File: src/rtl/uart_pkg.sv
// Shared constants for the memory-mapped UART transmitter: register offsets,
// STATUS bit positions and FSM state encodings.
package uart_pkg;

  localparam logic [1:0] REG_TXDATA = 2'd0;
  localparam logic [1:0] REG_STATUS = 2'd1;
  localparam logic [1:0] REG_DIV    = 2'd2;

  localparam int unsigned ST_BUSY    = 0;
  localparam int unsigned ST_FULL    = 1;
  localparam int unsigned ST_EMPTY   = 2;
  localparam int unsigned ST_OVF     = 3;
  localparam int unsigned ST_CNT_LSB = 4;
  localparam int unsigned ST_CNT_MSB = 8;

  localparam logic [1:0] S_IDLE  = 2'd0;
  localparam logic [1:0] S_START = 2'd1;
  localparam logic [1:0] S_DATA  = 2'd2;
  localparam logic [1:0] S_STOP  = 2'd3;

endpackage

File: src/rtl/uart_tx_fifo.sv
// Byte-wide synchronous FIFO for the UART transmitter; a push while full is
// dropped, and push and pop on the same edge keep the count unchanged.
module uart_tx_fifo #(
  parameter int unsigned DEPTH = 8
) (
  input  logic                     clk,
  input  logic                     rst,
  input  logic                     push,
  input  logic                     pop,
  input  logic [7:0]               din,
  output logic [7:0]               dout,
  output logic                     full,
  output logic                     empty,
  output logic [$clog2(DEPTH):0]   count
);

  localparam int unsigned AW = $clog2(DEPTH);
  localparam logic [AW:0] FULL_CNT = DEPTH[AW:0];

  logic [7:0]    r_mem [DEPTH];
  logic [AW-1:0] r_wptr;
  logic [AW-1:0] r_rptr;
  logic [AW:0]   r_count;
  logic          w_push_ok;
  logic          w_pop_ok;

  assign full      = (r_count == FULL_CNT);
  assign empty     = (r_count == '0);
  assign count     = r_count;
  assign dout      = r_mem[r_rptr];
  assign w_push_ok = push && !full;
  assign w_pop_ok  = pop && !empty;

  always_ff @(posedge clk) begin
    if (w_push_ok) r_mem[r_wptr] <= din;
  end

  always_ff @(posedge clk or negedge rst) begin
    if (!rst) begin
      r_wptr  <= '0;
      r_rptr  <= '0;
      r_count <= '0;
    end else begin
      if (w_push_ok) r_wptr <= r_wptr + AW'(1);
      if (w_pop_ok)  r_rptr <= r_rptr + AW'(1);
      case ({w_push_ok, w_pop_ok})
        2'b10:   r_count <= r_count + (AW+1)'(1);
        2'b01:   r_count <= r_count - (AW+1)'(1);
        default: r_count <= r_count;
      endcase
    end
  end

endmodule

File: src/rtl/uart_tx_mmio.sv
// Memory-mapped 8N1 UART transmitter: bus decode, register file and the
// serialiser FSM, fed from a small TX FIFO.
module uart_tx_mmio
  import uart_pkg::*;
#(
  parameter int unsigned CLK_DIV    = 16,
  parameter int unsigned FIFO_DEPTH = 8,
  parameter int unsigned DIV_W      = 16
) (
  input  logic        clk,
  input  logic        rst,
  input  logic        ce,
  input  logic        we,
  input  logic [31:0] addr,
  input  logic [31:0] dataIn,
  output logic [31:0] dataOut,
  output logic        txd,
  output logic        irq
);

  localparam int unsigned CW = $clog2(FIFO_DEPTH) + 1;

  logic [1:0]       r_state;
  logic             r_txd;
  logic [7:0]       r_shift;
  logic [DIV_W-1:0] r_div;
  logic [DIV_W-1:0] r_divLatch;
  logic [DIV_W-1:0] r_bitCnt;
  logic [2:0]       r_bitIdx;
  logic             r_ovf;

  logic [1:0]       w_sel;
  logic             w_wr;
  logic             w_push;
  logic             w_pop;
  logic             w_full;
  logic             w_empty;
  logic [CW-1:0]    w_count;
  logic [7:0]       w_dout;
  logic             w_bitEnd;
  logic             w_unused;

  assign w_sel    = addr[3:2];
  assign w_wr     = ce && we;
  assign w_push   = w_wr && (w_sel == REG_TXDATA);
  assign w_bitEnd = (r_bitCnt == r_divLatch - DIV_W'(1));
  // Pop on entry from IDLE, or at the end of STOP to chain frames without a gap.
  assign w_pop    = !w_empty && ((r_state == S_IDLE) || ((r_state == S_STOP) && w_bitEnd));
  assign w_unused = ^{addr[31:4], addr[1:0], dataIn};

  uart_tx_fifo #(
    .DEPTH (FIFO_DEPTH)
  ) u_fifo (
    .clk   (clk),
    .rst   (rst),
    .push  (w_push),
    .pop   (w_pop),
    .din   (dataIn[7:0]),
    .dout  (w_dout),
    .full  (w_full),
    .empty (w_empty),
    .count (w_count)
  );

  always_ff @(posedge clk or negedge rst) begin
    if (!rst) begin
      r_div <= DIV_W'(CLK_DIV);
      r_ovf <= 1'b0;
    end else begin
      if (w_wr && (w_sel == REG_STATUS) && dataIn[ST_OVF]) r_ovf <= 1'b0;
      if (w_push && w_full) r_ovf <= 1'b1;
      if (w_wr && (w_sel == REG_DIV))
        r_div <= (dataIn[DIV_W-1:0] == '0) ? DIV_W'(1) : dataIn[DIV_W-1:0];
    end
  end

  always_ff @(posedge clk or negedge rst) begin
    if (!rst) begin
      r_state    <= S_IDLE;
      r_txd      <= 1'b1;
      r_shift    <= '0;
      r_divLatch <= DIV_W'(CLK_DIV);
      r_bitCnt   <= '0;
      r_bitIdx   <= '0;
    end else begin
      if (w_pop) begin
        r_shift    <= w_dout;
        r_divLatch <= r_div;
        r_bitCnt   <= '0;
        r_txd      <= 1'b0;
        r_state    <= S_START;
      end else if (r_state != S_IDLE) begin
        if (!w_bitEnd) begin
          r_bitCnt <= r_bitCnt + DIV_W'(1);
        end else begin
          r_bitCnt <= '0;
          case (r_state)
            S_START: begin
              r_state  <= S_DATA;
              r_txd    <= r_shift[0];
              r_bitIdx <= '0;
            end
            S_DATA: begin
              if (r_bitIdx == 3'd7) begin
                r_state <= S_STOP;
                r_txd   <= 1'b1;
              end else begin
                r_shift  <= r_shift >> 1;
                r_txd    <= r_shift[1];
                r_bitIdx <= r_bitIdx + 3'd1;
              end
            end
            default: r_state <= S_IDLE;
          endcase
        end
      end
    end
  end

  always_comb begin
    dataOut = '0;
    if (ce) begin
      case (w_sel)
        REG_STATUS: begin
          dataOut[ST_BUSY]                = (r_state != S_IDLE);
          dataOut[ST_FULL]                = w_full;
          dataOut[ST_EMPTY]               = w_empty;
          dataOut[ST_OVF]                 = r_ovf;
          dataOut[ST_CNT_MSB:ST_CNT_LSB]  = 5'(w_count);
        end
        REG_DIV: dataOut = 32'(r_div);
        default: dataOut = '0;
      endcase
    end
  end

  assign txd = r_txd;
  assign irq = w_empty && (r_state == S_IDLE);

endmodule
File: config.mk
export PLATFORM = asap7
export DESIGN_NAME = uart_tx_mmio
export DESIGN_NICKNAME = d
export VERILOG_FILES = /design/src/rtl/uart_pkg.sv /design/src/rtl/uart_tx_fifo.sv /design/src/rtl/uart_tx_mmio.sv
export SDC_FILE = /design/constraint.sdc
export NUM_CORES = 1
export LEC_CHECK = 0
export BUFFER_PORTS_ARGS = -buffer_cell BUFx3_ASAP7_75t_R
export CORE_ASPECT_RATIO = 0.5
export CORE_MARGIN = 1
export CORE_UTILIZATION = 53
export CORNER = WC
export DETAILED_ROUTE_END_ITERATION = 16
export PLACE_DENSITY = 0.78
export SYNTH_ARGS = -nofsm -noshare
export SYNTH_HDL_FRONTEND = slang
export SYNTH_SLANG_ARGS = --single-unit
File: constraint.sdc
# times in ps, capacitances in fF
create_clock -name clk -period 800 [get_ports clk]
set_input_delay 160 -clock clk [delete_from_list [all_inputs] [get_ports clk]]
set_output_delay 160 -clock clk [all_outputs]
set_load 2 [all_outputs]
Yosys cells after proc, flatten, opt, wreduce, memory -nomap -nowiden:

Memories as Yosys holds them, arrays and structs flattened.
Cells that the tools add are included.

* flip-flop bits (word level): 73
* memory bits (writable): 64
* input port bits: 68
* output and inout port bits: 34
* word-level logic and storage cells: 92
* memories: 1

Memories
* u_fifo.r_mem: depth 8, width 8, rd ports 1, clocked after memory_dff 0, wr ports 1, RTL line uart_tx_fifo.sv:20 `logic [7:0] r_mem [DEPTH];`

* add/subtract/negate cells: 7
* eq/ne operators: 13
* mux-type cells: 29
* bitwise gates (word level): 1
* reductions and logical operators: 30

Operator list (count)
* two-way mux 16 bit: 5
* two-way mux 8 bit: 5
* one-hot mux 9 bit (2 select lines): 1
* adder 16 x 1 -> 16 bit (second input constant): 1
* == test 16 bit: 1
* logical NOT 16 bit: 1
* subtractor 16 x 1 -> 16 bit (second input constant): 1
* nonzero test 2 bit: 7
* logical AND 1 bit: 11
* adder 3 x 1 -> 3 bit (second input constant): 3
* == test 2 bit (second input constant): 4
* two-way mux 1 bit: 8
* two-way mux 2 bit: 4
* one-hot mux 4 bit (2 select lines): 1
* two-way mux 7 bit: 1
* == test 2 x 1 -> 1 bit (second input constant): 3
* one-hot mux 3 bit (2 select lines): 1
* AND reduction 3 bit: 2
* AND reduction 5 bit: 1
* adder 4 x 1 -> 4 bit (second input constant): 1
* == test 4 bit (second input constant): 1
* logical NOT 2 bit: 2
* logical NOT 4 bit: 1
* one-hot mux 2 bit (2 select lines): 1
* 12 further kinds: 13

Logic depth before layout (Yosys ltp):

Gate-level depths: netlist of run 1.

* depth in word-level cells: 8
* gate-level depth with buffers: 13
* mapped depth without buffers: 11

By module:

Synthesis of run 1 repeated with hierarchy kept, for this count alone.

* cell total of the unflattened synthesis: 828
* area, all modules: 112.426 um2

By module, submodules not included
* uart_tx_mmio: instances 1, cells each 411, area an instance 56.891 um2, seq. area each 23.882 um2
* uart_tx_fifo: instances 1, cells each 417, area an instance 55.535 um2, seq. area each 22.453 um2

Worst setup path after synthesis of run 1:

OpenSTA, ideal clock, no wires.

* path kind: flip-flop to flip-flop
* start: register r_divLatch[5]
* end: register u_fifo.r_count[1] (netlist: u_fifo.count[1])
* library setup time: 36.2 ps
* arrival time: 779.6 ps
* required time: 763.8 ps
* setup slack: -15.8 ps
* stages on the path, launching flop included: 14
* path buffers: 2
* period minus slack after synthesis: 815.8 ps
* cell sequence: DFFASRHQNx1 AND4x1 AND4x1 XNOR2x2 OR5x1 OR4x1 BUFx6f OAI21x1 BUFx2 AND2x2 FAx1 INVx1 OR3x1 AND4x1

* cells in the longest elaborated chain, start to end: 8
* elaborated cells on any way between the ends: 10
* those cells by class: add/sub: 1; eq/ne: 3; mux: 1; reduce/logical: 5

RTL lines
* start: declaration: RTL line uart_tx_mmio.sv:27 `logic [DIV_W-1:0] r_divLatch;`
* start signal: assignment: RTL line uart_tx_mmio.sv:82 `r_divLatch <= DIV_W'(CLK_DIV);`
* start signal: assignment: RTL line uart_tx_mmio.sv:88 `r_divLatch <= r_div;`
* subtractor 16 x 1 -> 16 bit (*): RTL line uart_tx_mmio.sv:46 `assign w_bitEnd = (r_bitCnt == r_divLatch - DIV_W'(1));`
* == test 16 bit (*): RTL line uart_tx_mmio.sv:46
* logical AND 1 bit (*): RTL line uart_tx_mmio.sv:48 `assign w_pop = !w_empty && ((r_state == S_IDLE) || ((r_state == S_STOP) && w_bitEnd));`
* logical OR 1 bit (*): RTL line uart_tx_mmio.sv:48
* logical AND 1 bit (*): RTL line uart_tx_mmio.sv:48
* logical AND 1 bit (*): RTL line uart_tx_fifo.sv:32 `assign w_pop_ok = pop && !empty;`
* == test 2 x 1 -> 1 bit or == test 2 bit (tied branches): RTL line uart_tx_fifo.sv:46 `case ({w_push_ok, w_pop_ok})`
* one-hot mux 4 bit (2 select lines) or nonzero test 2 bit (tied branches)
* end signal: assignment: RTL line uart_tx_fifo.sv:47 `2'b10: r_count <= r_count + (AW+1)'(1);`
* end signal: assignment: RTL line uart_tx_fifo.sv:48 `2'b01: r_count <= r_count - (AW+1)'(1);`
* end signal: assignment: RTL line uart_tx_fifo.sv:49 `default: r_count <= r_count;`
* end: declaration: RTL line uart_tx_fifo.sv:23 `logic [AW:0] r_count;`

Every way passes the cells marked *; elsewhere a longest branch is shown, timed or not.
A chain may end at the register's enable or synchronous reset.

Worst setup path in the final report of run 1:

Ends and elaborated chain as after synthesis.

==> results of run 1 <==
==> layer usage <==
metal  global-route usage, %  vias to the layer above  wire length [um]  share of wire, %
M1                         -                     2682                 -                 -
M2                      21.7                     3941               756                38
M3                      18.1                      353               974                50
M4                      2.46                       66               175               8.9
M5                      2.65                        2                59               3.0
M6                         0                        0                 0                 0
M7                         0                        -                 0                 0
==> through the flow <==
step / cells / power (W) / cell area, um2 / hold slack (ps) / utilization [%]
finish: 944 / 0.000525 / 117 / 60.1 / 60.3
global route: 944 / 0.000541 / 117 / 55.6 / 60.3
CTS: 944 / 0.000526 / 117 / 59.5 / 60.3
detailed placement: 912 / 0.000373 / 112 / 82.9 / 57.5
global placement: 912 / 0.000371 / 112 / 81.2 / 57.5
floorplan: 855 / 0.000357 / 111 / 78.4 / -
==> cells in the mapped netlist, drive strengths merged, types with 6 or more instances <==
| cell type | number |
|---|---|
| AND2 | 69 |
| AND3 | 22 |
| AND4 | 11 |
| AO21 | 76 |
| AOI21 | 15 |
| BUF | 70 |
| DFFASRHQN | 73 |
| DFFHQN | 64 |
| INV | 31 |
| NAND2 | 75 |
| NOR2 | 37 |
| OA21 | 63 |
| OA211 | 11 |
| OA22 | 7 |
| OAI21 | 12 |
| OAI22 | 15 |
| OR2 | 17 |
| OR3 | 23 |
| OR4 | 17 |
| OR5 | 6 |
| XNOR2 | 24 |
| XOR2 | 13 |
==> cells in the final DEF, fill, tap and decap left out, drive strengths merged, types with 3 or more instances in the layout <==
master      n
DFFHQN     64
AND3       22
DFFASRHQN  73
OA22        7
OR2        17
AND4       11
BUF        76
OAI22      15
OR5         6
TIEHI      73
OA21       63
XOR2       13
OA211      11
INV        40
OR4        17
TIELO      16
AO32        3
AND2       69
NAND2      75
NOR2       37
OAI21      12
XNOR2      24
AO21       76
OR3        23
AOI21      15
NAND3       4
==> logic make-up (layout without fill, tap and decap cells) <==
family,count (synthesis),count (layout),share of synthesized area [%]
other,2,89,0.0819
adder cells (fa/ha/maj),1,1,0.191
AND/OR/NAND/NOR,284,284,24.2
flip-flops,137,137,43.4
buffers and inverters,101,118,6.24
AO/OA/AOI/OAI,206,206,20.3
XOR/XNOR,37,37,5.57
==> final timing paths <==
kind | startpoint | endpoint | slack [ps] | cells after the start
min reg2reg | r_shift[7] | r_shift[7] | 83 | 1
max reg2reg | r_divLatch[5] | u_fifo.count[1] | 53 | 9
max | r_divLatch[5] | u_fifo.count[1] | 53 | 9
max in group asynchronous | rst | u_fifo.count[0] | 565 | 2
min in group clk | dataIn[13] | r_div[13] | 63 | 2
min | rst | r_shift[4] | 60 | 1
==> critical path: cells and delay by family, from the launching register on <==
| family | cells | cell delay [ps] |
|---|---|---|
| buffers and inverters | 1 | 102 |
| DFF | 1 | 118 |
| and+or+nand+nor | 6 | 403 |
| AOI/OAI and AO/OA | 1 | 28 |
| xor gates and xnor gates | 1 | 60 |
==> power by group through the flow <==
stage | Sequential (W) | Clock (W) | Combinational (W)
finish | 0.000240 | 0.000155 | 0.000131
global route | 0.000242 | 0.000162 | 0.000137
CTS | 0.000240 | 0.000156 | 0.000130
detailed placement | 0.000244 | 0 | 0.000129
global placement | 0.000243 | 0 | 0.000128
floorplan | 0.000239 | 0 | 0.000118
==> sequential cells by signal, indices dropped and copies added (netlist names) <==
register       flops
u_fifo.count       4
txd                1
r_div             16
u_fifo.r_rptr      3
r_ovf              1
u_fifo.r_wptr      3
u_fifo.r_mem      64
r_divLatch        16
r_bitCnt          16
r_shift            8
r_state            2
r_bitIdx           3
==> area by class of cell <==
cell class / instances / area, um2
fillers: 1000 / 77.2
repair buffers: 55 / 4.58
tie cells: 89 / 3.89
clock inverters: 11 / 1.47
multi-input cells: 528 / 53.8
inverters: 31 / 1.36
flip-flops and latches: 137 / 46.3
clock buffers: 21 / 3.98
well taps: 72 / 2.10
==> impl_metrics.py, run 1 <==
metrics = {
    "outcome": {
        "status": "complete, no violations",
    },
    "critical_path": {
        "cp_max_fo": 25,
        "slowest_delay_ps": 118,
        "crit_chain": "AND4x2 -> AND4x1 -> XNOR2x2 -> OR5x1 -> OR4x1 -> OAI21x1 -> BUFx2 -> OR3x1 -> AND4x1",
        "crit_type": "reg2reg",
        "arrival_ps": 840,
        "crit_path_frequent_cell": "AND4x1",
        "critPathCaptureType": "flip-flop",
        "crit_required_ps": 893,
        "worstSetupStartpointType": "flip-flop",
        "cpMaxStageDelayCell": "DFFASRHQNx1",
    },
    "pwr": {
        "p_comb_share_pct": 24.9,
        "p_seq_share_pct": 45.7,
        "power_leakage_nw": 1420,
        "switching_share_pct": 28.2,
        "p_int_w": 0.000376,
        "vdd_drop_max_mv": 1.59,
        "p_sw_w": 0.000148,
        "clkPwrFrac_pct": 29.4,
        "p_per_area_nw_per_um2": 4470,
    },
    "detailed_routing": {
        "wl_per_cell_um": 2.08,
        "vias_per_cell": 7.46,
        "via_count": 7044,
        "initialDrtViolationCount": 175,
        "drc": 0,
        "drt_wl_total_um": 1970,
        "drt_first_pass_iters": 4,
        "ant_nets": 0,
    },
    "timing": {
        "fin_ws_ps": 52.7,
        "period_share_pct": 93.4,
        "max_freq_mhz": 1340,
        "period_needed_ps": 747,
        "finalHoldViolations": 0,
        "max-slew-margin-rel_pct": 14.5,
        "tightest_slew_ps": 274,
        "drv_slew": 0,
        "rsz0062_at_grt": "no",
        "finalSetupViolCount": 0,
        "skew_ps": 7.63,
        "tns_ps": 0,
    },
    "clock_tree": {
        "htreeDepth": 4,
        "cts.sinks": 137,
        "cts_setup_buffers": 0,
        "postCtsHoldBufs": 0,
        "cts_tree": "built",
        "clock_latency_ps": 126,
        "clk_pin_slew_ps": 24,
        "cts_max_path_buffers": 2,
        "root_buffer": "BUFx4",
        "cts_made_buffers": 17,
        "post_cts_resized": 0,
    },
    "yosys": {
        "synthFlopType": "DFFASRHQNx1",
        "synthCells": 768,
        "syn_avg_cell_area_um2": 0.139,
        "ys_ff_latch": 137,
        "synth.area.top_cells": "DFFASRHQNx1 (26%), DFFHQNx1 (17%), AO21x1 (6.2%)",
        "syn-cell-area_um2": 107,
        "synth_top_area_share_pct": 25.9,
        "seq_area_frac_synth_pct": 43.4,
        "synth_top_area_cell": "DFFASRHQNx1",
        "synth.distinct_cells": 37,
        "synth.yosys.warnings": 1,
        "async_flop_share_pct": 53.3,
    },
    "global_routing": {
        "grt_max_degree": 36,
        "grt-ovfl-total": 0,
        "grt_use_total_pct": 9.15,
        "grt_pass1_vias": 6459,
        "grt_pass1_wl_um": 3150,
    },
    "floorplan": {
        "start_util_pct": 54.9,
        "die_h_um": 12.0,
        "dieArea_um2": 266,
        "rows": 36,
        "coreArea_um2": 195,
        "num_io_pins": 102,
        "die_w_um": 22.1,
    },
    "flow_run": {
        "drv_cap": 0,
    },
    "cells_and_area": {
        "antenna-diode-count": 0,
        "areaGrowthSynthToFinish_pct": 9.98,
        "nets": 928,
        "drive_gt1_share_pct": 33.5,
    },
    "placement": {
        "place_ws_ps": 59.5,
        "hpwl_um": 1380,
        "place.gp.congestion": 0.575,
        "port_buffers": 39,
    },
    "worst_hold_path": {
        "hp-class": "in2async",
    },
}
(Power assumes the default switching activity.)
==> inputs of run 2 (changes only) <==
--- a/config.mk
+++ b/config.mk
@@ -9,8 +9,7 @@
 export CORE_ASPECT_RATIO = 0.5
 export CORE_MARGIN = 1
-export CORE_UTILIZATION = 53
+export CORE_UTILIZATION = 30
 export CORNER = WC
 export DETAILED_ROUTE_END_ITERATION = 16
-export PLACE_DENSITY = 0.78
 export SYNTH_ARGS = -nofsm -noshare
 export SYNTH_HDL_FRONTEND = slang
==> constraint.sdc (replaced) <==
# times in ps, capacitances in fF
create_clock -name clk -period 800 [get_ports clk]
set_input_delay 160 -clock clk [delete_from_list [all_inputs] [get_ports clk]]
set_output_delay 160 -clock clk [all_outputs]
set_load 10 [all_outputs]
==> impl_metrics.py, run 2 (synthesis results as in run 1) <==
metrics = {
    "critical_path": {
        "r2r_setup_slack_ps": 61,
        "crit_type": "reg2reg",
        "r2r-end": "r_shift[4]",
        "critPathCaptureType": "flip-flop",
        "crit_required_ps": 894,
        "rr_worst_depth": 9,
        "worstReg2RegStart": "r_divLatch[5]",
        "slowest_delay_ps": 108,
        "worstSetupStartpointType": "flip-flop",
        "cp_max_fo": 9,
        "crit_chain": "AND4x2 -> AND4x1 -> XNOR2x2 -> OR5x1 -> OR4x1 -> BUFx2 -> OA21x2 -> AOI21x1 -> OAI22x1",
        "arrival_ps": 833,
        "cpMaxStageDelayCell": "DFFASRHQNx1",
    },
    "flow_run": {
        "drv_cap": 0,
    },
    "detailed_routing": {
        "wl_m2_um": 880,
        "via_count": 7009,
        "wl_per_cell_um": 2.09,
        "wl_m3_um": 1010,
        "vias_per_cell": 7.04,
        "wl_m4_um": 126,
        "drt_first_pass_iters": 4,
        "initialDrtViolationCount": 158,
        "ant_nets": 0,
        "drc": 0,
        "drt_wl_total_um": 2080,
    },
    "clock_tree": {
        "cts_max_path_buffers": 2,
        "post_cts_resized": 0,
        "root_buffer": "BUFx8",
        "clk_pin_slew_ps": 18,
        "postCtsHoldBufs": 0,
        "cts.sinks": 137,
        "htreeDepth": 4,
        "cts_tree": "built",
        "cts_made_buffers": 17,
        "clock_latency_ps": 119,
        "cts_setup_buffers": 0,
    },
    "placement": {
        "place_ws_ps": 68.2,
        "port_buffers": 39,
        "place.gp.congestion": 0.545,
        "hpwl_um": 1450,
    },
    "timing": {
        "drv_slew": 0,
        "rsz0062_at_grt": "no",
        "skew_ps": 16.1,
        "tightest_slew_ps": 278,
        "finalHoldViolations": 0,
        "period_needed_ps": 739,
        "period_share_pct": 92.4,
        "finalSetupViolCount": 0,
        "max_freq_mhz": 1350,
        "max-slew-margin-rel_pct": 13.1,
        "fin_ws_ps": 60.6,
        "tns_ps": 0,
    },
    "cells_and_area": {
        "largest_register_ffs": 64,
        "largest_register": "u_fifo.r_mem",
        "layout_commonest_cell": "AO21x1",
        "drive_gt1_share_pct": 33.6,
        "nets": 929,
        "areaGrowthSynthToFinish_pct": 13.7,
        "final_cell_mix": "AO21x1 (76), NAND2x1 (75), DFFASRHQNx1 (73), TIEHIx1 (73), AND2x2 (69)",
        "antenna-diode-count": 0,
    },
    "floorplan": {
        "start_util_pct": 30.3,
        "rows": 49,
        "num_io_pins": 102,
        "dieArea_um2": 440,
        "die_h_um": 15.3,
        "coreArea_um2": 352,
        "die_w_um": 28.7,
    },
    "pwr": {
        "p_total_w": 0.000607,
        "power_leakage_nw": 1490,
        "p_per_area_nw_per_um2": 5000,
        "vdd_drop_max_mv": 1.85,
    },
    "global_routing": {
        "grt_use_total_pct": 5.93,
        "grt_max_degree": 54,
        "grt_pass1_vias": 6490,
        "grt_pass1_wl_um": 3290,
        "grt-ovfl-total": 0,
    },
    "worst_hold_path": {
        "hp-class": "in2async",
    },
    "outcome": {
        "status": "complete, no violations",
    },
}
[run 2: per-layer routing]
metal / track usage (%) / vias to the layer above / part of all wire, %
M1: - / 2684 / -
M2: 13.7 / 3965 / 42
M3: 11.7 / 288 / 48
M4: 1.80 / 72 / 6.1
M5: 1.73 / 0 / 3.1
M6: 0 / 0 / 0
M7: 0 / - / 0
[run 2: cell type report]
cell class                 count  area (um2)
timing repair buffer          56        4.72
fill                        1618         231
clock buffer                  27        7.28
tie                           89        3.89
tap                          123        3.59
sequential                   137        46.3
clock inverter                 5       0.510
inverter                      31        1.36
multi-input combinational    528        53.8
[run 2: worst max-delay path by stage]
stage	endpoint	slack, ps	start
floorplan	u_fifo.count[1]	1	r_divLatch[5]
global placement	u_fifo.count[1]	71	r_divLatch[5]
CTS	u_fifo.count[1]	58	r_divLatch[5]
detailed placement	u_fifo.count[1]	68	r_divLatch[5]
global route	r_shift[4]	35	r_divLatch[5]
finish	r_shift[4]	61	r_divLatch[5]
[run 2: metrics by stage]
step	hold WS, ps	std cells	area (um2)	utilization (%)
floorplan	78.4	855	111	-
global placement	81.8	964	114	32.3
detailed placement	82.4	964	114	32.3
CTS	49.9	996	121	34.5
global route	48.7	996	121	34.5
finish	51.8	996	121	34.5
[run 2: critical path, delay by kind of cell (launching register included)]
| family | cells | cell delay (ps) |
|---|---|---|
| XOR/XNOR | 1 | 60 |
| buffers and inverters | 1 | 50 |
| AO/OA/AOI/OAI | 3 | 196 |
| AND/OR/NAND/NOR | 4 | 303 |
| flip-flops | 1 | 108 |
[run 2: power breakdown]
| part | switching (W) | internal, W |
|---|---|---|
| Sequential | 0.0000318 | 0.000208 |
| Combinational | 0.0000555 | 0.0000822 |
| Clock | 0.0000744 | 0.000154 |
| Total | 0.000162 | 0.000444 |
==> inputs of run 3 (changes only) <==
--- a/config.mk
+++ b/config.mk
@@ -14,3 +14,5 @@
 export SYNTH_ARGS = -nofsm -noshare
 export SYNTH_HDL_FRONTEND = slang
+export SYNTH_HIERARCHICAL = 1
+export SYNTH_MINIMUM_KEEP_SIZE = 0
 export SYNTH_SLANG_ARGS = --single-unit
==> constraint.sdc (replaced) <==
# times in ps, capacitances in fF
create_clock -name clk -period 800 [get_ports clk]
set_input_delay 120 -clock clk [delete_from_list [all_inputs] [get_ports clk]]
set_output_delay 120 -clock clk [all_outputs]
set_load 10 [all_outputs]
==> impl_metrics.py, run 3 <==
metrics = {
    "critical_path": {
        "crit_required_ps": 878,
        "worstSetupStartpointType": "flip-flop",
        "arrival_ps": 842,
        "crit_type": "reg2reg",
        "rr_worst_depth": 12,
        "critPathCaptureType": "flip-flop",
        "cp_max_fo": 7,
    },
    "timing": {
        "skew_ps": 8.91,
        "max-slew-margin-rel_pct": 21.3,
        "finalSetupViolCount": 0,
        "fin_ws_ps": 35.8,
        "tns_ps": 0,
        "period_share_pct": 95.5,
        "rsz0062_at_grt": "no",
        "drv_slew": 0,
        "fin_worst_hold_slack_ps": 38.5,
        "max_freq_mhz": 1310,
        "period_needed_ps": 764,
        "finalHoldViolations": 0,
        "tightest_slew_ps": 252,
    },
    "cells_and_area": {
        "nets": 989,
        "fill_cells": 1688,
        "areaGrowthSynthToFinish_pct": 11.4,
        "antenna-diode-count": 0,
        "drive_gt1_share_pct": 29.1,
        "final_cell_mix": "INVx1 (83), DFFASRHQNx1 (73), TIEHIx1 (73), NAND2x1 (64), DFFHQNx1 (64)",
        "largest_register": "u_fifo/r_mem",
        "layout_commonest_cell": "INVx1",
        "finish.instance_area_um2": 125,
        "largest_register_ffs": 64,
    },
    "floorplan": {
        "die_w_um": 29.4,
        "num_io_pins": 102,
        "rows": 50,
        "coreArea_um2": 369,
        "start_util_pct": 30.5,
        "dieArea_um2": 461,
        "die_h_um": 15.7,
    },
    "yosys": {
        "synth.area.top_cells": "DFFASRHQNx1 (25%), DFFHQNx1 (17%), NAND2x1 (5.0%)",
        "yosys.area_share.simple_pct": 23.2,
        "synth.yosys.warnings": 33,
        "synth_xor_area_share_pct": 3.90,
        "synth.distinct_cells": 47,
        "async_flop_share_pct": 53.3,
        "syn_avg_cell_area_um2": 0.136,
        "synth_common_cells": "INVx1 (84), DFFASRHQNx1 (73), DFFHQNx1 (64), NAND2x1 (64), AND3x1 (60)",
        "synth_compound_area_share_pct": 22.0,
        "synthAdderAreaFrac_pct": 0.182,
        "synth_top_area_share_pct": 24.6,
        "ys_ff_latch": 137,
        "synthFlopType": "DFFASRHQNx1",
        "synth_top_area_cell": "DFFASRHQNx1",
        "yosysMostFrequentCell": "INVx1",
        "syn-cell-area_um2": 112,
        "synth_comb_area_leader": "simple AND/OR/NAND/NOR gates",
        "synthCells": 828,
        "seq_area_frac_synth_pct": 41.2,
    },
    "pwr": {
        "power_leakage_nw": 1510,
        "p_comb_share_pct": 25.2,
        "clkPwrFrac_pct": 34.7,
        "p_sw_w": 0.000191,
        "p_int_w": 0.000443,
        "vdd_drop_max_mv": 1.83,
        "switching_share_pct": 30.0,
        "p_per_area_nw_per_um2": 5070,
        "p_seq_share_pct": 40.1,
    },
    "global_routing": {
        "grt_use_total_pct": 6.15,
        "grt_max_degree": 43,
        "grt_pass1_vias": 6813,
        "grt-ovfl-total": 0,
        "grt_pass1_wl_um": 3580,
    },
    "flow_run": {
        "drv_cap": 0,
    },
    "detailed_routing": {
        "via_count": 7641,
        "wl_m3_um": 1140,
        "drc": 0,
        "drt_wl_total_um": 2300,
        "wl_m2_um": 970,
        "wl_per_cell_um": 2.18,
        "wl_m4_um": 124,
        "vias_per_cell": 7.22,
        "initialDrtViolationCount": 310,
        "ant_nets": 0,
        "drt_first_pass_iters": 4,
    },
    "clock_tree": {
        "cts_max_path_buffers": 2,
        "cts_made_buffers": 17,
        "cts_setup_buffers": 0,
        "cts.sinks": 137,
        "clk_pin_slew_ps": 18,
        "root_buffer": "BUFx8",
        "post_cts_resized": 0,
        "cts_tree": "built",
        "clock_latency_ps": 114,
        "htreeDepth": 4,
        "postCtsHoldBufs": 0,
    },
    "outcome": {
        "status": "complete, no violations",
    },
    "placement": {
        "port_buffers": 39,
        "place.gp.congestion": 0.568,
        "hpwl_um": 1670,
        "place_ws_ps": 46.4,
        "placed_area_um2": 118,
    },
    "worst_hold_path": {
        "hp-class": "in2reg",
        "holdPathStages": 2,
    },
}
-- run 3: cell families (layout without fill, tap and decap cells) --
family | Yosys count | in the layout
other | 3 | 89
AOI/OAI and AO/OA | 225 | 225
DFF | 137 | 137
adders and majority gates | 1 | 1
buffers and inverters | 154 | 172
xor gates and xnor gates | 27 | 27
and+or+nand+nor | 281 | 281
-- run 3: power by group through the flow --
stage          Sequential (W)  Combinational, W  Clock (W)
3_3_place_gp         0.000258          0.000157          0
3_5_place_dp         0.000259          0.000159          0
4_1_cts              0.000255          0.000160   0.000222
2_1_floorplan        0.000251          0.000152          0
5_1_grt              0.000258          0.000168   0.000228
6_report             0.000255          0.000160   0.000220
-- run 3: layer usage --
metal | global-route usage, % | share of wire, % | vias to the layer above
M1 | - | - | 2905
M2 | 14.5 | 42 | 4333
M3 | 12.1 | 49 | 333
M4 | 1.61 | 5.4 | 70
M5 | 1.77 | 3.0 | 0
M6 | 0 | 0 | 0
M7 | 0 | 0 | -
-- run 3: path summary, 6_finish.rpt --
check	start	endpoint	slack [ps]
max in group asynchronous	rst	r_div[4]	559
worst min-delay path	dataIn[10]	r_div[10]	39
worst max-delay path	r_divLatch[3]	u_fifo/count[2]	36
worst min register to register	r_shift[2]	r_shift[2]	83
min in group asynchronous	rst	r_bitCnt[5]	40
worst max register to register	r_divLatch[3]	u_fifo/count[2]	36
-- run 3: final cells by class --
type / instances / area (um2) / area share (%)
multi-input cells: 534 / 55.4 / 44.2
inverters: 85 / 3.78 / 3.01
clock buffers: 24 / 6.82 / 5.45
clock inverters: 7 / 0.627 / 0.501
well taps: 126 / 3.67 / 2.93
tie cells: 89 / 3.89 / 3.11
flip-flops and latches: 137 / 46.3 / 37.0
repair buffers: 56 / 4.71 / 3.76
-- run 3: critical path, stage by stage, from the launching register on --
cell	delay, ps
DFFASRHQNx1	102
AND4x1	79
AND3x4	60
XNOR2x2	56
OA211x2	53
OR3x1	49
OA33x2	72
INVx4	24
OA211x2	46
FAx1	31
OA211x2	67
AO22x1	43
XNOR2x2	44
-- run 3: through the flow --
step | utilization (%) | cells | total power [W]
final | 34.0 | 1058 | 0.000635
after global routing | 34.0 | 1058 | 0.000654
after CTS | 34.0 | 1058 | 0.000637
after detailed placement | 31.9 | 1027 | 0.000418
after global placement | 31.9 | 1027 | 0.000415
after floorplan | - | 914 | 0.000403
